===== config.mk =====
export PLATFORM = asap7
export DESIGN_NAME = vga_timing_gen
export DESIGN_NICKNAME = d
export VERILOG_FILES = /design/src/rtl/vga_pkg.sv /design/src/rtl/vga_pattern_gen.sv /design/src/rtl/vga_timing_gen.sv
export SDC_FILE = /design/constraint.sdc
export NUM_CORES = 1
export LEC_CHECK = 0
export BUFFER_PORTS_ARGS = -buffer_cell BUFx3_ASAP7_75t_R
export CAP_MARGIN = 25
export CORE_MARGIN = 1
export CORE_UTILIZATION = 57
export CORNER = WC
export CTS_CLUSTER_DIAMETER = 40
export DETAILED_ROUTE_END_ITERATION = 8
export PLACE_DENSITY = 0.81
export SETUP_SLACK_MARGIN = 50.0
export SYNTH_ARGS = -nofsm -noshare
export SYNTH_HDL_FRONTEND = slang
export SYNTH_SLANG_ARGS = --single-unit

===== constraint.sdc =====
# times in ps, capacitances in fF
create_clock -name CLKOUT -period 595 [get_ports CLKOUT]
set_input_delay 89.25 -clock CLKOUT [delete_from_list [all_inputs] [get_ports CLKOUT]]
set_output_delay 89.25 -clock CLKOUT [all_outputs]
set_load 2 [all_outputs]

===== src/rtl/vga_pkg.sv =====
// Shared VGA definitions: 640x480@60 timing defaults, test-pattern mode
// codes and the colour-bar table used by the built-in pattern generator.
package vga_pkg;

   localparam int unsigned DEF_H_ACTIVE = 640;
   localparam int unsigned DEF_H_FP     = 16;
   localparam int unsigned DEF_H_SYNC   = 96;
   localparam int unsigned DEF_H_BP     = 48;
   localparam int unsigned DEF_V_ACTIVE = 480;
   localparam int unsigned DEF_V_FP     = 10;
   localparam int unsigned DEF_V_SYNC   = 2;
   localparam int unsigned DEF_V_BP     = 33;

   typedef enum logic [1:0] {
      PAT_EXT   = 2'd0,
      PAT_BARS  = 2'd1,
      PAT_CHECK = 2'd2,
      PAT_WHITE = 2'd3
   } pat_mode_e;

   // {R,G,B} on/off masks, left to right: white, yellow, cyan, green,
   // magenta, red, blue, black
   localparam logic [2:0] BAR_MASK [8] = '{
      3'b111, 3'b110, 3'b011, 3'b010, 3'b101, 3'b100, 3'b001, 3'b000
   };

   function automatic logic [2:0] bar_mask(input logic [2:0] idx);
      return BAR_MASK[idx];
   endfunction

endpackage


===== src/rtl/vga_pattern_gen.sv =====
// Combinational built-in test pattern: colour for (h, v) in the given mode.
// Returns 0 in PAT_EXT; the external colour is selected downstream.
module vga_pattern_gen
   import vga_pkg::*;
#(
   parameter int unsigned H_ACTIVE = DEF_H_ACTIVE,
   parameter int unsigned COLOR_W  = 4,
   parameter int unsigned CW       = 10
) (
   input  logic [CW-1:0]        h_i,
   input  logic [CW-1:0]        v_i,
   input  pat_mode_e            mode_i,
   output logic [3*COLOR_W-1:0] rgb_o
);

   localparam logic [CW-1:0] BAR_W = CW'(H_ACTIVE / 8);

   logic [CW-1:0] bar_idx;
   logic [2:0]    mask;
   logic          unused_v;

   assign unused_v = ^v_i;

   // Select the pattern colour for the current coordinate
   always_comb begin
      bar_idx = h_i / BAR_W;
      mask    = bar_mask(bar_idx[2:0]);
      rgb_o   = '0;
      case (mode_i)
         PAT_BARS:  rgb_o = {{COLOR_W{mask[2]}}, {COLOR_W{mask[1]}}, {COLOR_W{mask[0]}}};
         PAT_CHECK: rgb_o = (h_i[5] ^ v_i[5]) ? '1 : '0;
         PAT_WHITE: rgb_o = '1;
         default:   rgb_o = '0;
      endcase
   end

endmodule


===== src/rtl/vga_timing_gen.sv =====
// VGA raster generator: h/v counters, a PIPE_LAT-deep delay line that
// matches the external pixel requester latency, and one output register
// so sync, DE, RGB and frame_start leave the block mutually aligned.
module vga_timing_gen
   import vga_pkg::*;
#(
   parameter int unsigned H_ACTIVE = DEF_H_ACTIVE,
   parameter int unsigned H_FP     = DEF_H_FP,
   parameter int unsigned H_SYNC   = DEF_H_SYNC,
   parameter int unsigned H_BP     = DEF_H_BP,
   parameter int unsigned V_ACTIVE = DEF_V_ACTIVE,
   parameter int unsigned V_FP     = DEF_V_FP,
   parameter int unsigned V_SYNC   = DEF_V_SYNC,
   parameter int unsigned V_BP     = DEF_V_BP,
   parameter bit          HS_POL   = 1'b0,
   parameter bit          VS_POL   = 1'b0,
   parameter int unsigned COLOR_W  = 4,
   parameter int unsigned CW       = 10,
   parameter int unsigned PIPE_LAT = 2
) (
   input  logic                 CLKOUT,
   input  logic                 aclr_i,
   input  logic                 en,
   input  logic [1:0]           pattern_sel,
   input  logic [3*COLOR_W-1:0] csel,
   output logic [CW-1:0]        hcoord,
   output logic [CW-1:0]        vcoord,
   output logic                 req_active,
   output logic                 HSYNC,
   output logic                 VSYNC,
   output logic                 DE,
   output logic [COLOR_W-1:0]   RED,
   output logic [COLOR_W-1:0]   GREEN,
   output logic [COLOR_W-1:0]   BLUE,
   output logic                 frame_start
);

   localparam int unsigned H_TOTAL = H_ACTIVE + H_FP + H_SYNC + H_BP;
   localparam int unsigned V_TOTAL = V_ACTIVE + V_FP + V_SYNC + V_BP;

   localparam logic [CW-1:0] H_LAST = CW'(H_TOTAL - 1);
   localparam logic [CW-1:0] V_LAST = CW'(V_TOTAL - 1);
   localparam logic [CW-1:0] H_ACT  = CW'(H_ACTIVE);
   localparam logic [CW-1:0] V_ACT  = CW'(V_ACTIVE);
   localparam logic [CW-1:0] HS_BEG = CW'(H_ACTIVE + H_FP);
   localparam logic [CW-1:0] HS_END = CW'(H_ACTIVE + H_FP + H_SYNC);
   localparam logic [CW-1:0] VS_BEG = CW'(V_ACTIVE + V_FP);
   localparam logic [CW-1:0] VS_END = CW'(V_ACTIVE + V_FP + V_SYNC);

   typedef struct packed {
      logic                 act;
      logic                 hs;
      logic                 vs;
      logic                 start;
      pat_mode_e            mode;
      logic [3*COLOR_W-1:0] rgb;
   } stage_t;

   logic [CW-1:0]        h_q, h_d, v_q, v_d;
   pat_mode_e            mode_q, mode_d;
   logic                 frame_origin;
   logic [3*COLOR_W-1:0] pat_rgb;
   stage_t               raw_s, dly_s;

   logic                 hsync_q, hsync_d;
   logic                 vsync_q, vsync_d;
   logic                 de_q, de_d;
   logic                 fs_q, fs_d;
   logic [3*COLOR_W-1:0] rgb_q, rgb_d;

   // Counter advance/wrap and pattern-mode capture at the frame origin
   always_comb begin
      h_d          = h_q + 1'b1;
      v_d          = v_q;
      frame_origin = (h_q == '0) && (v_q == '0);
      if (h_q == H_LAST) begin
         h_d = '0;
         v_d = (v_q == V_LAST) ? '0 : v_q + 1'b1;
      end
      // New mode is used by pixel (0,0) itself, so a whole frame shares one mode
      mode_d = frame_origin ? pat_mode_e'(pattern_sel) : mode_q;
   end

   // Counter and mode registers
   always_ff @(posedge CLKOUT or posedge aclr_i) begin
      if (aclr_i) begin
         h_q    <= '0;
         v_q    <= '0;
         mode_q <= PAT_EXT;
      end else if (en) begin
         h_q    <= h_d;
         v_q    <= v_d;
         mode_q <= mode_d;
      end
   end

   vga_pattern_gen #(
      .H_ACTIVE (H_ACTIVE),
      .COLOR_W  (COLOR_W),
      .CW       (CW)
   ) u_pattern (
      .h_i    (h_q),
      .v_i    (v_q),
      .mode_i (mode_d),
      .rgb_o  (pat_rgb)
   );

   // Raw timing flags at the counter stage
   always_comb begin
      raw_s       = '0;
      raw_s.act   = (h_q < H_ACT) && (v_q < V_ACT);
      raw_s.hs    = (h_q >= HS_BEG) && (h_q < HS_END);
      raw_s.vs    = (v_q >= VS_BEG) && (v_q < VS_END);
      raw_s.start = frame_origin;
      raw_s.mode  = mode_d;
      raw_s.rgb   = pat_rgb;
   end

   generate
      if (PIPE_LAT == 0) begin : g_nodly
         assign dly_s = raw_s;
      end else begin : g_dly
         stage_t pipe_q [PIPE_LAT];

         // Delay line matching the external requester latency
         always_ff @(posedge CLKOUT or posedge aclr_i) begin
            if (aclr_i) begin
               for (int unsigned i = 0; i < PIPE_LAT; i++) pipe_q[i] <= '0;
            end else if (en) begin
               pipe_q[0] <= raw_s;
               for (int unsigned i = 1; i < PIPE_LAT; i++) pipe_q[i] <= pipe_q[i-1];
            end
         end

         assign dly_s = pipe_q[PIPE_LAT-1];
      end
   endgenerate

   // Output stage: sync polarity, blanking and colour source selection
   always_comb begin
      hsync_d = dly_s.hs ? HS_POL : ~HS_POL;
      vsync_d = dly_s.vs ? VS_POL : ~VS_POL;
      de_d    = dly_s.act;
      fs_d    = dly_s.start;
      rgb_d   = '0;
      if (dly_s.act) rgb_d = (dly_s.mode == PAT_EXT) ? csel : dly_s.rgb;
   end

   // Output register aligning sync, DE, colour and frame_start
   always_ff @(posedge CLKOUT or posedge aclr_i) begin
      if (aclr_i) begin
         hsync_q <= ~HS_POL;
         vsync_q <= ~VS_POL;
         de_q    <= 1'b0;
         fs_q    <= 1'b0;
         rgb_q   <= '0;
      end else if (en) begin
         hsync_q <= hsync_d;
         vsync_q <= vsync_d;
         de_q    <= de_d;
         fs_q    <= fs_d;
         rgb_q   <= rgb_d;
      end
   end

   assign hcoord              = h_q;
   assign vcoord              = v_q;
   assign req_active          = raw_s.act;
   assign HSYNC               = hsync_q;
   assign VSYNC               = vsync_q;
   assign DE                  = de_q;
   assign frame_start         = fs_q;
   assign {RED, GREEN, BLUE}  = rgb_q;

endmodule


**Yosys cells after proc, flatten, opt, wreduce, memory -nomap -nowiden**

Memories as Yosys holds them, arrays and structs flattened.
Index checks and enable logic that the tools add are counted.

- Bits in read-only memories: 24
- Bits of input ports: 17
- Register bits after elaboration: 72
- Memory bits (writable): 0
- Logic and storage cells: 56
- Memories: 1
- Output and inout bits: 37
- Bits in latches: 0

Memories:

| memory | depth | width | read ports | clocked after Yosys merged registers in | wr ports | line | source |
|---|---|---|---|---|---|---|---|
| (name not given) | 8 | 3 | 1 | 0 | 0 | vga_pkg.sv:28 | `return BAR_MASK[idx];` |

- Bitwise operators: 2
- $add $sub $neg: 2
- Muxes and demuxes: 11
- Equality and inequality tests: 5
- Multipliers: 0
- Reduce and logical (&&, ||, !) cells: 8
- Shift-type cells: 0
- Order comparisons: 7
- Divide/modulo/power cells: 1

Operators with widths:

| operator | count |
|---|---|
| $mux W12 | 3 |
| $pmux W12 S3 | 1 |
| $add A10 B1 Y10 const B | 2 |
| $eq A10 B10 Y1 const B | 2 |
| $logic_not A10 Y1 | 2 |
| $lt A10 B10 Y1 const B | 2 |
| $lt A10 B9 Y1 const B | 2 |
| $mux W10 | 2 |
| $div A10 B7 Y10 const B | 1 |
| $ge A10 B10 Y1 const B | 1 |
| $ge A10 B9 Y1 const B | 1 |
| $mux W3 | 2 |
| $eq A2 B2 Y1 const B | 2 |
| $ge A4 B4 Y1 const B | 1 |
| $logic_and A1 B1 Y1 | 4 |
| $not A3 Y4 | 1 |
| $eq A2 B1 Y1 const B | 1 |
| $logic_not A2 Y1 | 1 |
| $mux W1 | 2 |
| $mux W2 | 1 |
| $reduce_and A2 Y1 | 1 |
| $xor A1 B1 Y1 | 1 |

**Longest topological paths before layout**

Gate-level depths: netlist of run 1.

- Depth after elaboration: 6
- Gate-level depth with buffers: 8
- Mapped depth without buffers: 5

**Modules after synthesis**

Synthesis of run 1 repeated with hierarchy kept, for this count alone.

- Cells, all modules: 380
- Area total of the unflattened synthesis: 56.687 um^2

By module, submodules not included:

| module | cells each | seq. area each (um^2) | times used | area an instance (um^2) |
|---|---|---|---|---|
| vga_timing_gen | 330 | 27.294 | 1 | 51.978 |
| vga_pattern_gen | 50 | 0.000 | 1 | 4.709 |

**Worst setup path after synthesis of run 1**

OpenSTA, ideal clock, no wires.

- Path type: reg-to-reg
- From: register h_q[2], in the netlist hcoord[2]
- To: register v_q[9], in the netlist vcoord[9]
- Data arrival time: 484.3 ps
- Required time: 584.4 ps
- Clock period less this slack: 494.9 ps
- Path buffers: 2
- Path slack: 100.1 ps
- Setup time: 10.6 ps
- Stages on the path, launching flop included: 8
- Cells stage by stage: DFFASRHQNx1 OR2x2 OR5x2 OR5x1 BUFx3 OR3x1 OA211x2 BUFx6f

- Cells in the longest elaborated chain, start to end: 2

Ends and longest elaborated chain:

| what | line | source |
|---|---|---|
| start: declaration | vga_timing_gen.sv:59 | `logic [CW-1:0] h_q, h_d, v_q, v_d;` |
| start signal: assignment | vga_timing_gen.sv:87 | `h_q <= '0;` |
| start signal: assignment | vga_timing_gen.sv:91 | `h_q <= h_d;` |
| $eq A10 B10 Y1 | vga_timing_gen.sv:76 | `if (h_q == H_LAST) begin` |
| $reduce_and A2 Y1 (no line) | n/a |  |
| end signal: assignment | vga_timing_gen.sv:92 | `v_q <= v_d;` |
| end: declaration | vga_timing_gen.sv:59 |  |

No other way between the ends.
A chain may end at the register's enable or synchronous reset.

**Worst setup path after layout of run 1**

- From: register h_q[7], in the netlist hcoord[7]
- To: register v_q[7], in the netlist vcoord[7]

The elaborated chain is that of the path after synthesis.

==> impl_metrics.env, run 1 <==
export IMPL_powerDensity_nw_per_um2=4834
export IMPL_worstPathRequired_ps=662
export IMPL_ys_warn_count=1
export IMPL_cts_hold_buf=0
export IMPL_total_power_mw=0.2526
export IMPL_yosysSeqAreaShare=0.4649
export IMPL_cap_violations=0
export IMPL_place_ws_ps=94.89
export IMPL_nFillCells=414
export IMPL_fin_crit_ps=517.2
export IMPL_grt_max_degree=55
export IMPL_fin_nets=413
export IMPL_vdd_ir_drop_worst_uv=1498
export IMPL_crit_arrival_ps=584
export IMPL_drv_slew=0
export IMPL_finalHoldViolations=0
export IMPL_antennaDiodeCount=0
export IMPL_syn_area_per_cell_um2=0.1478
export IMPL_routedWlPerCell_um=1.642
export IMPL_layoutNonFillerInstCount=461
export IMPL_wl_m3_um=374
export IMPL_coreArea_um2=75.58
export IMPL_critPathKind="register to register"
export IMPL_wl_m2_um=274
export IMPL_portBuffers=53
export IMPL_drt_iter0_markers=54
export IMPL_outcome="finished clean"
export IMPL_max_freq_ghz=1.934
export IMPL_ys_types=38
export IMPL_vias_per_cell=6.436
export IMPL_crit_path_start="hcoord[7]"
export IMPL_worst_slew_pin_slew_ps=259.4
export IMPL_finalWirelength_um=757
export IMPL_clkTransAtPathRegs_ps=81
export IMPL_synth_seq_cells=54
export IMPL_cp_max_fo=8
export IMPL_io_pins=54
export IMPL_rows=32
export IMPL_clock_sinks=54
export IMPL_via_count=2967
export IMPL_insertion_delay_ps=91
export IMPL_multi_input_area_um2=19.77
export IMPL_die_h_um=10.79
export IMPL_synth_common_cells="DFFASRHQNx1, INVx1, NAND2x1"
export IMPL_root_buffer="BUFx2"
export IMPL_postCtsSetupRepairBufs=0
export IMPL_gr_total_overflow=0
export IMPL_firstDrtPassIters=3
export IMPL_dp_cells=453
export IMPL_start_util=0.5826
export IMPL_hp_class="input port to register"
export IMPL_crit_reg2reg_launch="hcoord[7]"
export IMPL_cp_start_kind="register"
export IMPL_cts_tree="done"
export IMPL_grt_pass1_vias=2765
export IMPL_cts_buffers=5
export IMPL_rsz0062_at_grt="false"
export IMPL_final_antenna_net_count=0
export IMPL_setup_ws_ps=77.81
export IMPL_seq_area_um2=20.47
export IMPL_gp_congestion=0.5115
export IMPL_finalSetupViolCount=0
export IMPL_cts_repair_resized=0
export IMPL_utilization=0.6914
export IMPL_synthArstFlopShare=1.000
export IMPL_min_period_over_period=0.8692
export IMPL_syn_to_final_growth_pct=18.67
export IMPL_grt_pass1_wl_um=1239
export IMPL_clockBufferDepth=2
export IMPL_synth_ff_type="DFFASRHQNx1"
export IMPL_die_w_um=10.79
export IMPL_h_tree_depth=2
export IMPL_grt_usage=0.08223
export IMPL_dieArea_um2=116.4
export IMPL_dr_wl_m4_um=77
export IMPL_fin_skew_ps=12.22
export IMPL_drc=0
export IMPL_yosysMostFrequentCell="DFFASRHQNx1"
export IMPL_min_from="csel[10]"
export IMPL_syn_area_um2=44.03
export IMPL_synthTopCellsByArea="DFFASRHQNx1, OAI22x1, AOI21x1"
export IMPL_synth_top_area_share=0.4649
export IMPL_layout_drive_gt1_share=0.3325
export IMPL_p_leak_nw=471.5
export IMPL_syn_inst=298
export IMPL_synth_top_area_cell="DFFASRHQNx1"
export IMPL_cp_end_kind="register"
export IMPL_dp_hpwl_um=572.3
export IMPL_tns_ps=0
export IMPL_maxSlewHeadroom=0.1895
==> layout make-up <==
class	count	share of cell area
repair buffers	58	0.09570
flip-flops and latches	54	0.3917
tie cells	54	0.04520
clock buffers	5	0.006975
well taps	64	0.03571
clock inverters	3	0.005859
inverters	45	0.04046
multi-input cells	178	0.3783
==> flip-flops by register name, indices dropped and copies added (netlist names) <==
name	count
vcoord	10
de_d	1
VSYNC	1
HSYNC	1
g_dly.pipe_q	9
frame_start	1
dly_s	7
DE	1
hcoord	10
fs_d	1
rgb_q	12
==> placed cells by master, fill, tap and decap left out <==
cell         Yosys  final
AND2x2          12     12
AND3x1           9      9
AND4x1           4      4
AND5x1           2      2
AO21x1          11     11
AO31x2           2      2
AO32x1           2      2
AOI21x1         17     17
AOI221x1         1      1
AOI22x1          1      1
BUFx2           16     10
BUFx3            1     53
DFFASRHQNx1     54     54
INVx1           41     40
INVx2            1      1
INVx3            2      3
INVx4            1      2
INVx5            0      1
INVx6            0      1
MAJx2            2      2
NAND2x1         20     20
NOR2x1           7      7
OA211x2          5      5
OA21x2          19     19
OA31x2           1      1
OAI21x1          6      6
OAI22x1         15     15
OR2x2            2      2
OR2x4            1      1
OR3x1           12     12
OR4x1            7      7
OR4x2            2      2
OR5x1            2      2
OR5x2            2      2
TIEHIx1          1     54
XNOR2x1          1      1
XNOR2x2         11     11
XOR2x2           2      2
==> through the flow <==
| stage | hold WS (ps) | cell area, µm² |
|---|---|---|
| 2_1_floorplan | 78.21 | 46.35 |
| 3_3_place_gp | 80.62 | 51.58 |
| 3_5_place_dp | 81.93 | 51.58 |
| 4_1_cts | 11.98 | 52.25 |
| 5_1_grt | 7.548 | 52.25 |
| 6_report | 12.32 | 52.25 |
==> final timing paths <==
path                              to  slack (ps)  cells after the start
min in group asynchronous         DE          37                      2
setup / recovery           vcoord[7]          78                      5
hold / removal             rgb_q[10]          12                      3
hold reg to reg             rgb_q[4]          78                      1
setup reg to reg           vcoord[7]          78                      5
max in group asynchronous      VSYNC         447                      2
==> worst max-delay path: stages (launching register included) <==
cell and delay, ps:
DFFASRHQNx1 149, INVx4 35, OR5x2 96, OR5x1 107
OR3x1 59, XNOR2x2 46
==> kinds of logic after synthesis <==
logic type | share of synthesized area
buffers and inverters | 0.08510
and+or+nand+nor | 0.1732
xor gates and xnor gates | 0.05132
adders and majority gates | 0.005960
AOI/OAI and AO/OA | 0.2185
other | 0.0009934
DFF | 0.4649
==> metal layers <==
| metal | track usage | vias up | part of all wire |
|---|---|---|---|
| M1 | - | 1145 | - |
| M2 | 0.1846 | 1622 | 0.36 |
| M3 | 0.1659 | 171 | 0.49 |
| M4 | 0.02638 | 29 | 0.10 |
| M5 | 0.02667 | 0 | 0.041 |
| M6 | 0 | 0 | 0 |
| M7 | 0 | - | 0 |
==> power by group <==
group	switching, mW	leakage [nW]	total, mW	internal, mW
Sequential	0.0170	125	0.103	0.0856
Combinational	0.0559	337	0.112	0.0559
Clock	0.0279	10.0	0.0377	0.00977
Total	0.101	471	0.253	0.151
No activity file was read; power rests on OpenSTA's default activity.
==> inputs of run 2 (changes only) <==
Settings changed: CORE_MARGIN 1 to 1.5.
==> impl_metrics.env, run 2 (synthesis results as in run 1) <==
export IMPL_setup_ws_ps=72.97
export IMPL_fin_skew_ps=12.62
export IMPL_min_period_over_period=0.8774
export IMPL_drc=0
export IMPL_grt_pass1_wl_um=1336
export IMPL_place_ws_ps=85.99
export IMPL_finalSetupViolCount=0
export IMPL_final_antenna_net_count=0
export IMPL_reg2regPathDepth=5
export IMPL_syn_to_final_growth_pct=18.54
export IMPL_fin_nets=413
export IMPL_outcome="finished clean"
export IMPL_fin_crit_ps=522.0
export IMPL_rsz0062_at_grt="false"
export IMPL_max_freq_ghz=1.916
export IMPL_cts_buffers=5
export IMPL_nFillCells=407
export IMPL_worstPathRequired_ps=660
export IMPL_portBuffers=53
export IMPL_grt_max_degree=55
export IMPL_drv_slew=0
export IMPL_via_count=2982
export IMPL_powerDensity_nw_per_um2=4844
export IMPL_cts_repair_resized=0
export IMPL_tns_ps=0
export IMPL_cp_max_fo=8
export IMPL_clkTransAtPathRegs_ps=77
export IMPL_crit_arrival_ps=588
export IMPL_cp_end_kind="register"
export IMPL_vias_per_cell=6.469
export IMPL_maxSlewHeadroom=0.1954
export IMPL_cp_start_kind="register"
export IMPL_postCtsSetupRepairBufs=0
export IMPL_h_tree_depth=2
export IMPL_root_buffer="BUFx2"
export IMPL_dieArea_um2=139.0
export IMPL_total_power_mw=0.2528
export IMPL_start_util=0.5826
export IMPL_cts_tree="done"
export IMPL_final_cell_mix="DFFASRHQNx1, TIEHIx1, BUFx3"
export IMPL_routedWlPerCell_um=1.738
export IMPL_cts_hold_buf=0
export IMPL_clock_sinks=54
export IMPL_hp_class="input port to register"
export IMPL_finalHoldViolations=0
export IMPL_io_pins=54
export IMPL_gr_total_overflow=0
export IMPL_gp_congestion=0.5197
export IMPL_largest_register_ff_count=12
export IMPL_rows=32
export IMPL_dp_hpwl_um=611.9
export IMPL_grt_usage=0.07338
export IMPL_layout_drive_gt1_share=0.3325
export IMPL_worst_slew_pin_slew_ps=257.5
export IMPL_cap_violations=0
export IMPL_vdd_ir_drop_worst_uv=1820
export IMPL_grt_pass1_vias=2824
export IMPL_coreArea_um2=75.58
export IMPL_insertion_delay_ps=91
export IMPL_critPathKind="register to register"
export IMPL_clockBufferDepth=2
export IMPL_antennaDiodeCount=0
export IMPL_die_w_um=11.79
export IMPL_p_leak_nw=470.1
export IMPL_min_path_cells=3
export IMPL_largest_register="rgb_q"
export IMPL_finalWirelength_um=801
export IMPL_die_h_um=11.79
export IMPL_drt_iter0_markers=86
export IMPL_firstDrtPassIters=4
run 2: cell types whose count changed in the layout (fill, tap and decap cells not counted):
cell / previous run / this run
INVx6: 1 / 0
INVx3: 3 / 4
INVx5: 1 / 0
INVx4: 2 / 3
run 2: cell type report:
cell class / count / area, µm² / share of cell area
Inverter: 45 / 2.114 / 0.04050
Multi-Input combinational cell: 178 / 19.77 / 0.3788
Timing Repair Buffer: 58 / 5.001 / 0.09581
Clock buffer: 5 / 0.3645 / 0.006983
Sequential cell: 54 / 20.47 / 0.3922
Tie cell: 54 / 2.362 / 0.04525
Tap cell: 64 / 1.866 / 0.03575
Clock inverter: 3 / 0.2479 / 0.004749
run 2: per-layer routing:
layer  vias to the layer above  GRT usage  wire (µm)
M7                           -          0          0
M6                           0          0          0
M5                           0    0.01818         26
M4                          30    0.03038         86
M3                         164     0.1479        398
M2                        1643     0.1629        289
M1                        1145          -          -
run 2: critical path, cell delays in order (launching register included):
cell and delay [ps]:
DFFASRHQNx1 150, INVx4 37, OR5x2 96, OR5x1 108
OR3x1 60, XNOR2x2 46
run 2: final timing paths:
path / from / to / slack (ps)
min in group asynchronous: aclr_i / dly_s[15] / 40
hold reg to reg: rgb_q[10] / rgb_q[10] / 77
setup / recovery: hcoord[7] / vcoord[7] / 73
setup reg to reg: hcoord[7] / vcoord[7] / 73
hold / removal: csel[3] / rgb_q[3] / 14
max in group asynchronous: aclr_i / HSYNC / 443
run 2: through the flow:
stage | hold WS (ps) | utilization | cell area [µm²] | std cells
2_1_floorplan | 78.21 | - | 46.35 | 351
3_3_place_gp | 80.69 | 0.6825 | 51.58 | 453
3_5_place_dp | 81.33 | 0.6825 | 51.58 | 453
4_1_cts | 11.20 | 0.6906 | 52.20 | 461
5_1_grt | 7.395 | 0.6906 | 52.20 | 461
6_report | 14.29 | 0.6906 | 52.20 | 461
run 2: power breakdown:
| part | switching (mW) | internal (mW) | leakage (nW) |
|---|---|---|---|
| sequential | 0.0173 | 0.0856 | 125 |
| combinational | 0.0572 | 0.0559 | 337 |
| clock | 0.0272 | 0.00903 | 8.60 |
| total | 0.102 | 0.151 | 470 |
